The PDK used here is ASAP7 with modified .lib files: the timing, capacitance and power values were changed, while the .lef, .gds and wire RC files are unchanged. All results below are for the modified .lib, and differ from what the original PDK gives.

<file path="config.mk">
export PLATFORM = asap7
export DESIGN_NAME = cs_scan_ctrl
export DESIGN_NICKNAME = d
export VERILOG_FILES = /design/src/rtl/cs_scan_pkg.sv /design/src/rtl/cs_scan_pick.sv /design/src/rtl/cs_scan_ctrl.sv
export SDC_FILE = /design/constraint.sdc
export NUM_CORES = 1
export LEC_CHECK = 0
export CAP_MARGIN = 20
export CORE_MARGIN = 1.2
export CORE_UTILIZATION = 30
export CORNER = TC
export DETAILED_ROUTE_END_ITERATION = 7
export DONT_BUFFER_PORTS = 1
export PLACE_DENSITY = 0.43
export SYNTH_ARGS = -nofsm -noshare
export SYNTH_HDL_FRONTEND = slang
export SYNTH_SLANG_ARGS = --single-unit
export TC_NLDM_LIB_FILES = /design/modified/asap7sc7p5t_AO_RVT_TT_nldm_211120.lib /design/modified/asap7sc7p5t_INVBUF_RVT_TT_nldm_220122.lib /design/modified/asap7sc7p5t_OA_RVT_TT_nldm_211120.lib /design/modified/asap7sc7p5t_SIMPLE_RVT_TT_nldm_211120.lib /design/modified/asap7sc7p5t_SEQ_RVT_TT_nldm_220123.lib
</file>
<file path="constraint.sdc">
# times in ps, capacitances in fF
create_clock -name aclk -period 590 [get_ports aclk]
set_clock_uncertainty 5 [all_clocks]
set_input_delay 0 -clock aclk [delete_from_list [all_inputs] [get_ports aclk]]
set_output_delay 0 -clock aclk [all_outputs]
set_load 5 [all_outputs]
</file>
<file path="src/rtl/cs_scan_pkg.sv">
// Shared encodings for the channel scan sequencer: FSM states, cfg word layout
// and the helper that packs a channel number into an enabled cfg word.
package cs_scan_pkg;

  typedef enum logic [2:0] {
    ST_IDLE,
    ST_SEEK,
    ST_SETTLE,
    ST_SAMPLE,
    ST_GAP
  } state_t;

  localparam logic [4:0] CFG_OFF  = 5'b00000;
  localparam int         CFG_EN   = 4;
  localparam int         CFG_BANK = 3;
  localparam int         NCH      = 16;

  function automatic logic [4:0] cfg_word(input logic [3:0] ch);
    logic [4:0] w;
    w           = CFG_OFF;
    w[CFG_EN]   = 1'b1;
    w[CFG_BANK] = ch[3];
    w[2:0]      = ch[2:0];
    return w;
  endfunction

endpackage

</file>
<file path="src/rtl/cs_scan_pick.sv">
// Next-channel encoder: lowest set mask bit strictly above the cursor, or the
// lowest set bit overall when the cursor sits "before channel 0".
module cs_scan_pick
  import cs_scan_pkg::*;
(
  input  logic [NCH-1:0] mask,
  input  logic [3:0]     cursor,
  input  logic           first,
  output logic           found,
  output logic [3:0]     ch
);

  always_comb begin
    found = 1'b0;
    ch    = 4'd0;
    // Walk downward so the lowest qualifying index is the one that sticks.
    for (int i = NCH - 1; i >= 0; i--) begin
      if (mask[i] && (first || (i > int'(cursor)))) begin
        found = 1'b1;
        ch    = 4'(i);
      end
    end
  end

endmodule

</file>
<file path="src/rtl/cs_scan_ctrl.sv">
// Channel scan sequencer: walks the latched mask, settles each channel, requests
// a sample, and inserts a disabled gap before moving to the next channel.
module cs_scan_ctrl
  import cs_scan_pkg::*;
#(
  parameter int SETTLE_W = 16,
  parameter int GAP_W    = 8
) (
  input  logic                aclk,
  input  logic                areset,
  input  logic                start,
  input  logic                stop,
  input  logic                continuous,
  input  logic [NCH-1:0]      ch_mask,
  input  logic [SETTLE_W-1:0] settle,
  input  logic [GAP_W-1:0]    gap,
  output logic [4:0]          cfg,
  output logic                smp_req,
  input  logic                smp_ack,
  output logic [3:0]          ch_id,
  output logic                busy,
  output logic                done,
  output logic [15:0]         frame_cnt
);

  state_t              state;
  logic [NCH-1:0]      mask_q;
  logic [SETTLE_W-1:0] settle_q;
  logic [SETTLE_W-1:0] settle_cnt;
  logic [GAP_W-1:0]    gap_q;
  logic [GAP_W-1:0]    gap_cnt;
  logic [3:0]          cursor;
  logic                first;
  logic                pk_found;
  logic [3:0]          pk_ch;

  cs_scan_pick u_pick (
    .mask   (mask_q),
    .cursor (cursor),
    .first  (first),
    .found  (pk_found),
    .ch     (pk_ch)
  );

  // A programmed settle of zero still spends one cycle in SETTLE.
  function automatic logic [SETTLE_W-1:0] settle_eff(input logic [SETTLE_W-1:0] s);
    return (s == '0) ? SETTLE_W'(1) : s;
  endfunction

  always_ff @(posedge aclk) begin
    if (areset) begin
      state      <= ST_IDLE;
      cfg        <= CFG_OFF;
      smp_req    <= 1'b0;
      ch_id      <= 4'd0;
      busy       <= 1'b0;
      done       <= 1'b0;
      frame_cnt  <= 16'd0;
      mask_q     <= '0;
      settle_q   <= '0;
      settle_cnt <= '0;
      gap_q      <= '0;
      gap_cnt    <= '0;
      cursor     <= 4'd0;
      first      <= 1'b1;
    end else if (stop) begin
      state   <= ST_IDLE;
      cfg     <= CFG_OFF;
      smp_req <= 1'b0;
      busy    <= 1'b0;
      done    <= 1'b0;
    end else begin
      done <= 1'b0;
      case (state)
        ST_IDLE: begin
          if (start) begin
            mask_q   <= ch_mask;
            settle_q <= settle;
            gap_q    <= gap;
            first    <= 1'b1;
            busy     <= 1'b1;
            state    <= ST_SEEK;
          end
        end
        ST_SEEK: begin
          if (pk_found) begin
            cursor     <= pk_ch;
            first      <= 1'b0;
            ch_id      <= pk_ch;
            settle_cnt <= settle_eff(settle_q);
            cfg        <= cfg_word(pk_ch);
            state      <= ST_SETTLE;
          end else begin
            // Frame end: a wrap spends one more SEEK cycle with a fresh mask.
            frame_cnt <= frame_cnt + 16'd1;
            if (continuous) begin
              mask_q <= ch_mask;
              first  <= 1'b1;
            end else begin
              done  <= 1'b1;
              busy  <= 1'b0;
              state <= ST_IDLE;
            end
          end
        end
        ST_SETTLE: begin
          if (settle_cnt == SETTLE_W'(1)) begin
            smp_req <= 1'b1;
            state   <= ST_SAMPLE;
          end else begin
            settle_cnt <= settle_cnt - SETTLE_W'(1);
          end
        end
        ST_SAMPLE: begin
          if (smp_ack) begin
            smp_req <= 1'b0;
            cfg     <= CFG_OFF;
            if (gap_q != '0) begin
              gap_cnt <= gap_q;
              state   <= ST_GAP;
            end else begin
              state <= ST_SEEK;
            end
          end
        end
        ST_GAP: begin
          if (gap_cnt == GAP_W'(1)) begin
            state <= ST_SEEK;
          end else begin
            gap_cnt <= gap_cnt - GAP_W'(1);
          end
        end
        default: begin
          cfg     <= CFG_OFF;
          smp_req <= 1'b0;
          busy    <= 1'b0;
          state   <= ST_IDLE;
        end
      endcase
    end
  end

endmodule

</file>
<file path="asap7_excerpts/config.mk">
# From asap7/config.mk (excerpt)
# A value set with ?= is a default, which the design's own settings replace.
export DONT_USE_CELLS          = *x1p*_ASAP7* *xp*_ASAP7*
export DONT_USE_CELLS          += SDF* ICG*
export MIN_ROUTING_LAYER       ?= M2
export MIN_CLK_ROUTING_LAYER   ?= M4
export MAX_ROUTING_LAYER       ?= M7
</file>
<file path="asap7_excerpts/tech.lef">
# From asap7/lef/asap7_tech_1x_201209.lef (excerpt)
LAYER M1
  TYPE ROUTING ;
  DIRECTION VERTICAL ;
  PITCH 0.036 ;
  WIDTH 0.018 ;
END M1
LAYER M2
  TYPE ROUTING ;
  DIRECTION HORIZONTAL ;
  WIDTH 0.018 ;
  PITCH 0.045 0.036 ;
END M2
LAYER M3
  TYPE ROUTING ;
  DIRECTION VERTICAL ;
  PITCH 0.036 ;
  WIDTH 0.018 ;
END M3
LAYER M4
  TYPE ROUTING ;
  DIRECTION HORIZONTAL ;
  PITCH 0.048 ;
  WIDTH 0.024 ;
END M4
LAYER M5
  TYPE ROUTING ;
  DIRECTION VERTICAL ;
  PITCH 0.048 ;
  WIDTH 0.024 ;
END M5
LAYER M6
  TYPE ROUTING ;
  DIRECTION HORIZONTAL ;
  PITCH 0.064 ;
  WIDTH 0.032 ;
END M6
LAYER M7
  TYPE ROUTING ;
  DIRECTION VERTICAL ;
  PITCH 0.064 ;
  WIDTH 0.032 ;
  TYPE ROUTING ;
  DIRECTION VERTICAL ;
END M7
# From asap7/lef/asap7sc7p5t_28_R_1x_220121a.lef (excerpt)
SITE asap7sc7p5t
  CLASS CORE ;
  SIZE 0.054 BY 0.270 ;
END asap7sc7p5t
</file>
<file path="asap7_excerpts/setRC.tcl">
# From asap7/setRC.tcl (excerpt)
# Resistance in kohm and capacitance in fF, per um of wire. Final timing uses extracted values instead.
set_layer_rc -layer M2 -resistance 4.62311E-02 -capacitance 1.84542E-01
set_layer_rc -layer M3 -resistance 3.63251E-02 -capacitance 1.53955E-01
set_layer_rc -layer M4 -resistance 2.03083E-02 -capacitance 1.89434E-01
set_layer_rc -layer M5 -resistance 1.93005E-02 -capacitance 1.71593E-01
set_layer_rc -layer M6 -resistance 1.18619E-02 -capacitance 1.76146E-01
set_layer_rc -layer M7 -resistance 1.25311E-02 -capacitance 1.47030E-01
set_wire_rc -signal -resistance 3.23151E-02 -capacitance 1.73323E-01
set_wire_rc -clock -resistance 5.13971E-02 -capacitance 1.44549E-01
</file>
<file path="asap7_excerpts/modified/cells.lib">
/* modified .lib (not the original values) */
/* Excerpt of the modified library that the flow read. It holds, for a selection of cell families,
   the type with the most total area after synthesis (run 1). It also covers part of the worst setup
   path after layout (run 1). Some of that path's arcs have their delay table, with only the index
   points near the path's slews and loads. Where several tables fit an arc's edges, the slowest sets
   its delay; tables that set no delay on this path are left out. The other tables are samples, cut
   to their first index points. All files have the units and conditions of the first. Other cells,
   attributes and tables are omitted. */
/* /design/modified/asap7sc7p5t_AO_RVT_TT_nldm_211120.lib (modified) */
library (asap7sc7p5t_AO_RVT_TT_nldm_211120) {
  delay_model : table_lookup;
  capacitive_load_unit (1,ff);
  leakage_power_unit : "1pW";
  time_unit : "1ps";
  voltage_unit : "1V";
  nom_voltage : 0.7;
  lu_table_template (delay_template_7x7_x1) {
    variable_1 : input_net_transition;
    variable_2 : total_output_net_capacitance;
  }
  power_lut_template (power_template_7x7_x1) {
    variable_1 : input_transition_time;
    variable_2 : total_output_net_capacitance;
  }
  cell (AO21x1_ASAP7_75t_R) {
    area : 0.08748;
    leakage_power () {
      value : 292.413;
    }
    pin (Y) {
      direction : output;
      function : "(A1 * A2) + (B)";
      max_capacitance : 46.08;
      timing () {
        related_pin : "B";
        timing_sense : positive_unate;
        timing_type : combinational;
        when : "(!A1 * A2)";
        cell_fall (delay_template_7x7_x1) {
          index_1 ("10, 20");
          index_2 ("1.44, 2.88, 5.76");
          values ( \
            "17.828, 21.5651, 28.4363", \
            "19.6305, 23.3738, 30.25" \
          );
        }
      }
      internal_power () {
        related_pin : "B";
        when : "(!A1 * !A2)";
        rise_power (power_template_7x7_x1) {
          index_1 ("5, 10");
          index_2 ("0.72, 1.44");
          values ( \
            "0.0747933, 0.0777932", \
            "0.0717149, 0.0745454" \
          );
        }
      }
    }
    pin (A1) {
      direction : input;
      capacitance : 0.594947;
    }
    pin (A2) {
      direction : input;
      capacitance : 0.609921;
    }
    pin (B) {
      direction : input;
      capacitance : 0.610689;
    }
  }
}
/* /design/modified/asap7sc7p5t_INVBUF_RVT_TT_nldm_220122.lib (modified) */
library (asap7sc7p5t_INVBUF_RVT_TT_nldm_211120) {
  lu_table_template (delay_template_7x7_x1) {
    variable_1 : input_net_transition;
    variable_2 : total_output_net_capacitance;
  }
  cell (BUFx2_ASAP7_75t_R) {
    area : 0.0729;
    leakage_power () {
      value : 204.639;
    }
    pin (Y) {
      direction : output;
      function : "A";
      max_capacitance : 92.16;
      timing () {
        related_pin : "A";
        timing_sense : positive_unate;
        timing_type : combinational;
        cell_rise (delay_template_7x7_x1) {
          index_1 ("5, 10, 20, 40");
          index_2 ("1.44, 2.88");
          values ( \
            "17.6533, 21.1095", \
            "19.5063, 22.89", \
            "22.8739, 26.2805", \
            "28.458, 31.9712" \
          );
        }
      }
    }
    pin (A) {
      direction : input;
      capacitance : 0.635792;
    }
  }
  cell (INVx1_ASAP7_75t_R) {
    area : 0.04374;
    leakage_power () {
      value : 84.9236;
    }
    pin (Y) {
      direction : output;
      function : "!A";
      max_capacitance : 46.08;
      timing () {
        related_pin : "A";
        timing_sense : negative_unate;
        timing_type : combinational;
        cell_fall (delay_template_7x7_x1) {
          index_1 ("40, 80, 160");
          index_2 ("5.76, 11.52, 23.04, 46.08");
          values ( \
            "23.8333, 36.4854, 61.6961, 112.323", \
            "32.0569, 46.2646, 71.5074, 122.07", \
            "43.3352, 62.6479, 91.4539, 142.056" \
          );
        }
      }
    }
    pin (A) {
      direction : input;
      capacitance : 0.675722;
    }
  }
}
/* /design/modified/asap7sc7p5t_OA_RVT_TT_nldm_211120.lib (modified) */
library (asap7sc7p5t_OA_RVT_TT_nldm_211120) {
  lu_table_template (delay_template_7x7_x1) {
    variable_1 : input_net_transition;
    variable_2 : total_output_net_capacitance;
  }
  power_lut_template (power_template_7x7_x1) {
    variable_1 : input_transition_time;
    variable_2 : total_output_net_capacitance;
  }
  cell (OA211x2_ASAP7_75t_R) {
    area : 0.11664;
    leakage_power () {
      value : 275.696;
    }
    pin (Y) {
      direction : output;
      function : "(A1 * B * C) + (A2 * B * C)";
      max_capacitance : 92.16;
      timing () {
        related_pin : "A2";
        timing_sense : positive_unate;
        timing_type : combinational;
        cell_rise (delay_template_7x7_x1) {
          index_1 ("40, 80, 160");
          index_2 ("1.44, 2.88");
          values ( \
            "27.4183, 30.5853", \
            "33.3975, 36.6689", \
            "41.4346, 44.818" \
          );
        }
      }
      internal_power () {
        related_pin : "C";
        when : "(!A1 * A2 * B)";
        rise_power (power_template_7x7_x1) {
          index_1 ("5, 10, 20");
          index_2 ("1.44, 2.88, 5.76");
          values ( \
            "0.151434, 0.156409, 0.162764", \
            "0.149848, 0.154934, 0.161726", \
            "0.148719, 0.153415, 0.159798" \
          );
        }
      }
    }
    pin (A1) {
      direction : input;
      capacitance : 0.658924;
    }
    pin (A2) {
      direction : input;
      capacitance : 0.697826;
    }
    pin (B) {
      direction : input;
      capacitance : 0.531646;
    }
    pin (C) {
      direction : input;
      capacitance : 0.546013;
    }
  }
}
/* /design/modified/asap7sc7p5t_SIMPLE_RVT_TT_nldm_211120.lib (modified) */
library (asap7sc7p5t_SIMPLE_RVT_TT_nldm_211120) {
  lu_table_template (delay_template_7x7_x1) {
    variable_1 : input_net_transition;
    variable_2 : total_output_net_capacitance;
  }
  cell (AND3x1_ASAP7_75t_R) {
    area : 0.08748;
    leakage_power () {
      value : 203.535;
    }
    pin (Y) {
      direction : output;
      function : "(A * B * C)";
      max_capacitance : 46.08;
    }
    pin (A) {
      direction : input;
      capacitance : 0.778477;
    }
    pin (B) {
      direction : input;
      capacitance : 0.72998;
    }
    pin (C) {
      direction : input;
      capacitance : 0.729023;
    }
  }
  cell (AND4x1_ASAP7_75t_R) {
    area : 0.10206;
    pin (Y) {
      direction : output;
      function : "(A * B * C * D)";
      max_capacitance : 46.08;
      timing () {
        related_pin : "C";
        timing_sense : positive_unate;
        timing_type : combinational;
        cell_fall (delay_template_7x7_x1) {
          index_1 ("40, 80");
          index_2 ("1.44, 2.88");
          values ( \
            "30.3636, 35.5783", \
            "38.3661, 43.7264" \
          );
        }
      }
    }
    pin (A) {
      direction : input;
      capacitance : 0.784898;
    }
    pin (B) {
      direction : input;
      capacitance : 0.729328;
    }
    pin (C) {
      direction : input;
      capacitance : 0.725081;
    }
    pin (D) {
      direction : input;
      capacitance : 0.749468;
    }
  }
  cell (NAND2x1_ASAP7_75t_R) {
    area : 0.08748;
    leakage_power () {
      value : 153.276;
    }
    pin (Y) {
      direction : output;
      function : "(!A) + (!B)";
      max_capacitance : 46.08;
      timing () {
        related_pin : "A";
        timing_sense : negative_unate;
        timing_type : combinational;
        cell_rise (delay_template_7x7_x1) {
          index_1 ("10, 20, 40, 80");
          index_2 ("5.76, 11.52, 23.04");
          values ( \
            "35.9488, 61.289, 111.688", \
            "40.0239, 65.361, 115.722", \
            "48.531, 73.5892, 124.259", \
            "64.7651, 90.6059, 140.637" \
          );
        }
      }
    }
    pin (A) {
      direction : input;
      capacitance : 1.01989;
    }
    pin (B) {
      direction : input;
      capacitance : 1.02004;
    }
  }
  cell (NOR2x1_ASAP7_75t_R) {
    area : 0.08748;
    leakage_power () {
      value : 94.3722;
    }
    pin (Y) {
      direction : output;
      function : "(!A * !B)";
      max_capacitance : 46.08;
      timing () {
        related_pin : "A";
        timing_sense : negative_unate;
        timing_type : combinational;
        cell_rise (delay_template_7x7_x1) {
          index_1 ("5, 10");
          index_2 ("0.72, 1.44");
          values ( \
            "7.21701, 9.39869", \
            "8.38622, 10.5851" \
          );
        }
      }
    }
    pin (A) {
      direction : input;
      capacitance : 1.42193;
    }
    pin (B) {
      direction : input;
      capacitance : 1.4444;
    }
  }
  cell (OR3x1_ASAP7_75t_R) {
    area : 0.08748;
    leakage_power () {
      value : 156.083;
    }
    pin (Y) {
      direction : output;
      function : "(A) + (B) + (C)";
      max_capacitance : 46.08;
      timing () {
        related_pin : "A";
        timing_sense : positive_unate;
        timing_type : combinational;
        cell_rise (delay_template_7x7_x1) {
          index_1 ("5, 10");
          index_2 ("0.72, 1.44, 2.88");
          values ( \
            "16.897, 20.7835, 28.1695", \
            "19.0251, 22.9043, 30.3019" \
          );
        }
      }
    }
    pin (A) {
      direction : input;
      capacitance : 0.899094;
    }
    pin (B) {
      direction : input;
      capacitance : 0.840654;
    }
    pin (C) {
      direction : input;
      capacitance : 0.841089;
    }
  }
  cell (XNOR2x2_ASAP7_75t_R) {
    area : 0.16038;
    leakage_power () {
      value : 335.883;
    }
    pin (Y) {
      direction : output;
      function : "(A * B) + (!A * !B)";
      max_capacitance : 92.16;
      timing () {
        related_pin : "A";
        timing_sense : positive_unate;
        timing_type : combinational;
        when : "B";
        cell_rise (delay_template_7x7_x1) {
          index_1 ("5, 10");
          index_2 ("1.44, 2.88");
          values ( \
            "22.3441, 26.115", \
            "23.5222, 27.2926" \
          );
        }
      }
    }
    pin (A) {
      direction : input;
      capacitance : 1.08937;
    }
    pin (B) {
      direction : input;
      capacitance : 1.05319;
    }
  }
}
/* /design/modified/asap7sc7p5t_SEQ_RVT_TT_nldm_220123.lib (modified) */
library (asap7sc7p5t_SEQ_RVT_TT_nldm_220123) {
  lu_table_template (delay_template_7x7) {
    variable_1 : input_net_transition;
    variable_2 : total_output_net_capacitance;
  }
  power_lut_template (passive_power_template_7x1) {
    variable_1 : input_transition_time;
  }
  cell (DFFHQNx1_ASAP7_75t_R) {
    area : 0.2916;
    leakage_power () {
      value : 326.227;
    }
    pin (QN) {
      direction : output;
      function : "IQN";
      max_capacitance : 46.08;
      timing () {
        related_pin : "CLK";
        timing_sense : non_unate;
        timing_type : rising_edge;
        cell_rise (delay_template_7x7) {
          index_1 ("20, 40, 80");
          index_2 ("11.52, 23.04, 46.08");
          values ( \
            "105.693, 153.171, 247.578", \
            "111.328, 158.789, 253.2", \
            "119.057, 166.522, 260.93" \
          );
        }
      }
    }
    pin (CLK) {
      direction : input;
      capacitance : 0.517462;
      internal_power () {
        when : "(!D * !QN)";
        fall_power (passive_power_template_7x1) {
          index_1 ("5, 10");
          values ( \
            "0.487761, 0.484844" \
          );
        }
      }
    }
    pin (D) {
      direction : input;
      capacitance : 0.609116;
    }
    ff (IQN,IQNN) {
      clocked_on : "CLK";
      next_state : "!D";
    }
  }
}
</file>
The following results are with the modified .lib, not the original.
The excerpt's cells in the synthesized netlist (run 1)
{"cell": "DFFHQNx1", "n": 96, "total_area_um2": 27.994}
{"cell": "OA211x2", "n": 56, "total_area_um2": 6.532}
{"cell": "AO21x1", "n": 57, "total_area_um2": 4.986}
{"cell": "NAND2x1", "n": 56, "total_area_um2": 4.899}
{"cell": "INVx1", "n": 73, "total_area_um2": 3.193}
{"cell": "AND3x1", "n": 27, "total_area_um2": 2.362}
{"cell": "BUFx2", "n": 32, "total_area_um2": 2.333}
{"cell": "AND4x1", "n": 18, "total_area_um2": 1.837}
{"cell": "NOR2x1", "n": 20, "total_area_um2": 1.750}
{"cell": "OR3x1", "n": 19, "total_area_um2": 1.662}
{"cell": "XNOR2x2", "n": 5, "total_area_um2": 0.802}
{"cell": "other types (26)", "n": 174, "total_area_um2": 20.499}
{"cell": "all cells", "n": 633, "total_area_um2": 78.849}

Slew, load and delay along the final worst setup path (run 1)
With extracted wires. A load is pins plus wire; the timer also models wire resistance, so a delay can differ from the table's value at that load.
{"block": "layout_path_start", "path_type": "register to register", "launch_clk_at_ps": 72.7}
{"cell": "DFFHQNx1", "pins": "CLK->QN", "edge_in_out": "rise->rise", "wire_delay_in_ps": 0.0, "input_transition_ps": 35.0, "fanout": 13, "load_fF": 12.20, "arc_delay_ps": 111.8}
{"cell": "INVx1", "pins": "A->Y", "edge_in_out": "rise->fall", "wire_delay_in_ps": 2.2, "input_transition_ps": 125.0, "fanout": 8, "load_fF": 13.06, "arc_delay_ps": 58.0}
{"cell": "AND4x1", "pins": "C->Y", "edge_in_out": "fall->fall", "wire_delay_in_ps": 2.0, "input_transition_ps": 78.5, "fanout": 2, "load_fF": 1.83, "arc_delay_ps": 39.4}
{"cell": "AO21x1", "pins": "B->Y", "edge_in_out": "fall->fall", "wire_delay_in_ps": 0.1, "input_transition_ps": 18.1, "fanout": 4, "load_fF": 4.01, "arc_delay_ps": 25.4}
{"cell": "NAND3x1", "pins": "B->Y", "edge_in_out": "fall->rise", "wire_delay_in_ps": 0.5, "input_transition_ps": 23.7, "fanout": 12, "load_fF": 13.88, "arc_delay_ps": 76.8}
{"cell": "OAI21x1", "pins": "A2->Y", "edge_in_out": "rise->fall", "wire_delay_in_ps": 5.4, "input_transition_ps": 158.0, "fanout": 2, "load_fF": 1.99, "arc_delay_ps": 23.7}
{"cell": "NAND2x1", "pins": "A->Y", "edge_in_out": "fall->rise", "wire_delay_in_ps": 0.3, "input_transition_ps": 29.3, "fanout": 16, "load_fF": 14.04, "arc_delay_ps": 78.0}
{"cell": "OA211x2", "pins": "A2->Y", "edge_in_out": "rise->rise", "wire_delay_in_ps": 4.9, "input_transition_ps": 154.5, "fanout": 1, "load_fF": 0.83, "arc_delay_ps": 39.4}
{"cell": "BUFx2", "pins": "A->Y", "edge_in_out": "rise->rise", "wire_delay_in_ps": 0.1, "input_transition_ps": 12.0, "fanout": 1, "load_fF": 1.03, "arc_delay_ps": 19.2}
{"cell": "BUFx2", "pins": "A->Y", "edge_in_out": "rise->rise", "wire_delay_in_ps": 0.1, "input_transition_ps": 9.2, "fanout": 1, "load_fF": 0.77, "arc_delay_ps": 17.6}
{"block": "layout_path_end", "t_arrival_ps": 577.8, "t_required_ps": 647.3, "slack_ps": 69.5}

The following results are with the modified .lib, not the original.
==> flow_summary.yaml, run 1 <==
status:
  outcome: "completed"
global_route:
  grt_overflow: 0
  grt_use_total_pct: 6.38
  grt_pass1_vias: 5824
  grt_max_degree: 80
  grt_first_pass_wirelength_um: 2880
setup_path:
  cp_slowest_cell: "DFFHQNx1"
  worstPathArrival_ps: 578
  reg2reg_depth: 9
  reg2reg_setup_slack_ps: 69
  path_common_cell: "BUFx2"
  path_buf_inv: 3
  start_kind: "register"
  reg2reg_to: "mask_q[8]"
  path_class: "reg2reg"
  cp_cell_sequence: "INVx1 > AND4x1 > AO21x1 > NAND3x1 > OAI21x1 > NAND2x1 > OA211x2 > BUFx2 > BUFx2"
  r2r-start: "cursor[3]"
  end_kind: "register"
  cp_top_family: "simple AND/OR/NAND/NOR gates"
  cp.required_ps: 647
  slowest_delay_ps: 112
  worstPathMaxFanout: 16
  cp-startpoint: "cursor[3]"
layout:
  num-nets-final: 878
  layout_common_cells: "BUFx2 (225), DFFHQNx1 (96), INVx1 (72)"
  final_common_cell: "BUFx2"
  final_area_um2: 98.2
  diodes: 0
  drive_above_1_share_pct: 45.6
  fillers: 1270
  synthToLayoutAreaGrowth_pct: 24.6
hold_path:
  worstHoldEndpoint: "cursor[3]"
  hp-start: "stop"
  hp-class: "in2reg"
  whs_path_depth: 5
floorplan:
  initial_core_util_pct: 30.7
  die_w_um: 18.6
  num_rows: 59
  core_um2: 257
  die_h_um: 18.6
  ios: 74
  die_area_um2: 346
sta:
  period_share_pct: 88.2
  holdWs_ps: 3.08
  finalSetupTns_ps: 0
  hold_viol_final: 0
  max_slew_margin_pct: 26.0
  fmax_ghz: 1.92
  rsz0062_at_grt: "false"
  tightest_slew_ps: 237
  setup_viol: 0
  layout_min_cycle_time_ps: 521
  slew_viol_final: 0
route:
  drt-total-wl_um: 1920
  ant_nets: 0
  viasPerCell: 6.90
  avgRoutedWirePerCell_um: 2.01
  drc: 0
  drt-initial-drc-count: 104
  vias: 6587
  drt_pre_antenna_iters: 4
clock_tree:
  h-tree-depth: 3
  cts_root_buf: "BUFx4"
  cts_made_buffers: 9
  cts_hold_buffers: 148
  path_clk_slew_ps: 35
  clockBufferDepth: 2
  cts_resized: 0
  cts_setup_buffers: 0
  cts_tree: "built"
  clock_latency_ps: 75
  cts.sinks: 96
logic_synthesis:
  synthArstFlopShare_pct: 0
  post-synth-top-area-fraction_pct: 35.5
  seq_area_frac_synth_pct: 35.5
  synth_ff_type: "DFFHQNx1"
  syn_inst: 633
  ys_seq_elements: 96
  yosysTopAreaCell: "DFFHQNx1"
  synth_cell_types: 37
  avgSynthCellArea_um2: 0.125
  netlist_top_cells_area: "DFFHQNx1 (36%), OA211x2 (8.3%), AO21x1 (6.3%), NAND2x1 (6.2%), OAI21x1 (4.1%)"
  synth_area_um2: 78.8
  syn_nets: 679
  synth_warnings: 1
place:
  gp_congestion: 0.533
  dp_hpwl_um: 1260
  port_buffers: 0
  dpl_cell_area_um2: 79.4
pwr:
  leakage_uw: 0.151
  swShare_pct: 37.7
  combPwrFrac_pct: 32.1
  p_sw_uw: 176
  sequentialPowerShare_pct: 40.5
  peakVddDrop_uv: 1430
  pwr-share-clk_pct: 27.5
  power.internal_uw: 290
  powerDensity_nw_per_um2: 4740
job:
  cap_violations: 0
==> metrics by stage <==
| step | power (uW) | std cells | worst slack [ps] | utilization, % |
|---|---|---|---|---|
| after floorplan | 303 | 633 | 149 | - |
| after global placement | 309 | 714 | 93.2 | 30.9 |
| after detailed placement | 309 | 714 | 89.6 | 30.9 |
| after CTS | 456 | 878 | 84.4 | 36.0 |
| after global routing | 482 | 955 | 51.7 | 38.2 |
| final | 466 | 955 | 69.5 | 38.2 |
==> per-layer routing <==
layer	track usage, %	wire length (um)	part of all wire (%)
M7	0	0	0
M5	1.84	64	3.3
M4	1.81	139	7.2
M2	15.7	841	44
M6	0	0	0
M3	11.9	877	46
==> sequential cells by signal, indices dropped and copies added (netlist names) <==
register    flops
busy            1
mask_q         16
smp_req         1
settle_cnt     16
gap_q           8
frame_cnt      16
gap_cnt         8
cfg             5
cursor          4
first           1
state           3
settle_q       16
done            1
==> power groups by stage <==
stage | registers, uW | clock network, uW | logic (uW)
after floorplan | 191 | 0 | 112
after global placement | 196 | 0 | 113
after detailed placement | 196 | 0 | 113
after CTS | 188 | 130 | 138
after global routing | 189 | 136 | 156
final | 188 | 128 | 149
==> cells in the mapped netlist (12+ instances only) <==
| cell type | number |
|---|---|
| OR2x2 | 12 |
| NAND2x1 | 56 |
| OA21x2 | 27 |
| BUFx2 | 32 |
| DFFHQNx1 | 96 |
| OA211x2 | 56 |
| AO21x1 | 57 |
| INVx1 | 73 |
| OR3x1 | 19 |
| AND2x2 | 16 |
| OAI21x1 | 28 |
| AOI21x1 | 14 |
| AND3x1 | 27 |
| AND4x1 | 18 |
| NOR2x1 | 20 |
| AO32x1 | 12 |
==> cell families (layout without fill, tap and decap cells) <==
logic type,count (synthesis),count (layout),synth area share [%]
xor gates and xnor gates,5,5,1.02
and+or+nand+nor,196,196,23.2
AOI/OAI and AO/OA,219,219,31.7
DFF,96,96,35.5
buffers and inverters,117,321,8.56
==> worst max path at each step <==
stage	endpoint	slack (ps)	cells after the start
floorplan	frame_cnt[15]	149	7
global placement	frame_cnt[2]	93	7
detailed placement	frame_cnt[2]	90	7
CTS	frame_cnt[2]	84	7
global route	mask_q[8]	52	9
finish	mask_q[8]	69	9
==> tightest hold or removal path: stages <==
cell and delay [ps]:
BUFx2 20, BUFx2 36, NOR2x1 20, AO221x1 20, INVx1 5
==> final cells by class <==
| cell class | instances | area, um^2 | share of cell area [%] |
|---|---|---|---|
| clock inverter | 6 | 1.33 | 1.35 |
| timing repair buffer | 231 | 17.0 | 17.3 |
| sequential | 96 | 28.0 | 28.5 |
| tap | 118 | 3.44 | 3.50 |
| inverter | 74 | 3.27 | 3.32 |
| clock buffer | 10 | 1.12 | 1.14 |
| multi-input combinational | 420 | 44.1 | 44.9 |
Power figures use the tool's default switching activity.
==> run 2: changes to the inputs <==
--- a/config.mk
+++ b/config.mk
@@ -5,6 +5,7 @@
 export SDC_FILE = /design/constraint.sdc
 export NUM_CORES = 1
 export LEC_CHECK = 0
+export ABC_AREA = 1
 export CAP_MARGIN = 20
 export CORE_MARGIN = 1.2
 export CORE_UTILIZATION = 30
The following results are with the modified .lib, not the original.
==> flow_summary.yaml, run 2 <==
route:
  drc: 0
  drt-total-wl_um: 1790
  drt-initial-drc-count: 125
  avgRoutedWirePerCell_um: 1.79
  vias: 6318
  drt_pre_antenna_iters: 3
  ant_nets: 0
  viasPerCell: 6.34
job:
  cap_violations: 0
logic_synthesis:
  syn_nets: 712
  synth_warnings: 1
  synth_area_um2: 80.8
  netlist_top_cells_area: "DFFHQNx1 (35%), NOR2x1 (8.0%), OA211x2 (7.7%), OA21x2 (6.4%), AO21x1 (6.3%)"
  yosysTopAreaCell: "DFFHQNx1"
  ys_seq_elements: 96
  synth_cell_types: 32
  synth_most_common_cell: "INVx1"
  syn_inst: 666
  post-synth-top-area-fraction_pct: 34.7
  synthTopCellsByCount: "INVx1 (97), DFFHQNx1 (96), NOR2x1 (74)"
  synthArstFlopShare_pct: 0
  seq_area_frac_synth_pct: 34.7
  avgSynthCellArea_um2: 0.121
  synth_ff_type: "DFFHQNx1"
setup_path:
  cp_cell_sequence: "NAND2x2 > NOR2x1 > AO21x1 > AND2x2 > INVx2 > NOR2x1 > AND2x4 > AND2x4 > NOR2x1 > INVx2 > AND2x2 > INVx2 > OAI21x1 > BUFx2 > BUFx2 > AOI21x1 > BUFx2"
  end_kind: "register"
  worstPathMaxFanout: 22
  cp_top_family: "simple AND/OR/NAND/NOR gates"
  cp.required_ps: 649
  cp_slowest_cell: "DFFHQNx1"
  slowest_delay_ps: 77
  start_kind: "register"
  worstPathArrival_ps: 548
  path_class: "reg2reg"
  path_buf_inv: 6
layout:
  drive_above_1_share_pct: 46.4
  final_area_um2: 99.8
  layout_common_cells: "BUFx2 (225), INVx1 (96), DFFHQNx1 (96)"
  diodes: 0
  final_common_cell: "BUFx2"
  num-nets-final: 918
  synthToLayoutAreaGrowth_pct: 23.5
sta:
  tightest_slew_ps: 311
  finalSetupTns_ps: 0
  rsz0062_at_grt: "false"
  fmax_ghz: 2.04
  layout_min_cycle_time_ps: 489
  slew_viol_final: 0
  period_share_pct: 82.9
  hold_viol_final: 0
  holdWs_ps: 1.95
  max_slew_margin_pct: 2.87
  setup_viol: 0
floorplan:
  die_w_um: 18.8
  ios: 74
  core_um2: 265
  initial_core_util_pct: 30.5
  die_area_um2: 354
  num_rows: 60
  die_h_um: 18.8
pwr:
  powerDensity_nw_per_um2: 5500
  peakVddDrop_uv: 1770
  fin_total_pwr_uw: 548
  leakage_uw: 0.150
global_route:
  grt_overflow: 0
  grt_max_degree: 69
  grt_use_total_pct: 5.99
  grt_first_pass_wirelength_um: 2800
  grt_pass1_vias: 5820
status:
  outcome: "completed"
clock_tree:
  cts_resized: 0
  clockBufferDepth: 2
  clock_latency_ps: 76
  cts.sinks: 96
  cts_made_buffers: 9
  cts_tree: "built"
  path_clk_slew_ps: 40
  cts_root_buf: "BUFx4"
  h-tree-depth: 3
place:
  port_buffers: 0
  dp_hpwl_um: 1220
  gp_congestion: 0.542
  dpl_cell_area_um2: 81.8
hold_path:
  hp-class: "in2reg"
[run 2: cell families after synthesis]
kind of cell    Yosys count  share of synthesized area, %
flops                    96                          34.7
simple gates            196                          23.3
buf+inv                 136                          9.11
xor+xnor                 17                          3.37
compound gates          221                          29.6
[run 2: per-layer routing]
metal	up-vias	part of all wire (%)	wire, um	track usage, %
M1	2633	-	-	-
M2	3409	44	782	13.9
M3	240	47	838	11.7
M4	36	6.9	123	2.10
M5	0	2.5	45	1.53
M6	0	0	0	0
M7	-	0	0	0
[run 2: worst reg2reg max path, stage by stage, from the launching register on]
cell and delay, ps:
DFFHQNx1 77, NAND2x2 51, NOR2x1 31, AO21x1 25, AND2x2 25, INVx2 8, NOR2x1 9, AND2x4 22
AND2x4 25, NOR2x1 21, INVx2 21, AND2x2 32, INVx2 30, OAI21x1 25, BUFx2 27, BUFx2 20
AOI21x1 8, BUFx2 20
[run 2: what timing repair did]
item / in CTS / in global routing
hold buffers: 155 / 70
hold endpoints to repair: 93 / 24
setup buffers: 0 / 0
[run 2: final cells by class]
cell class	instances	area (um^2)
clock buffers	9	0.919
fillers	1324	165
inverters	104	4.68
well taps	120	3.50
clock inverters	7	0.685
repair buffers	227	16.6
flip-flops and latches	96	28.0
multi-input cells	434	45.4
[run 2: through the flow]
step,utilization (%),setup slack [ps],cells
finish,37.6,101,997
CTS,35.7,125,927
detailed placement,30.9,154,756
global placement,30.9,161,756
floorplan,-,234,666
global route,37.6,88.2,997
[run 2: final timing paths]
kind | startpoint | to | slack [ps] | cells after the start
setup / recovery | first | mask_q[12] | 101 | 17
hold / removal | areset | settle_cnt[14] | 2 | 6
setup reg to reg | first | mask_q[12] | 101 | 17
hold reg to reg | gap_cnt[0] | gap_cnt[0] | 58 | 1
[run 2: report_power, final]
group	internal (uW)	leakage (uW)	total [uW]	switching (uW)
logic	106	0.117	230	124
clock network	35.4	0.00301	115	79.9
registers	186	0.0303	203	17.3
total	327	0.150	548	221
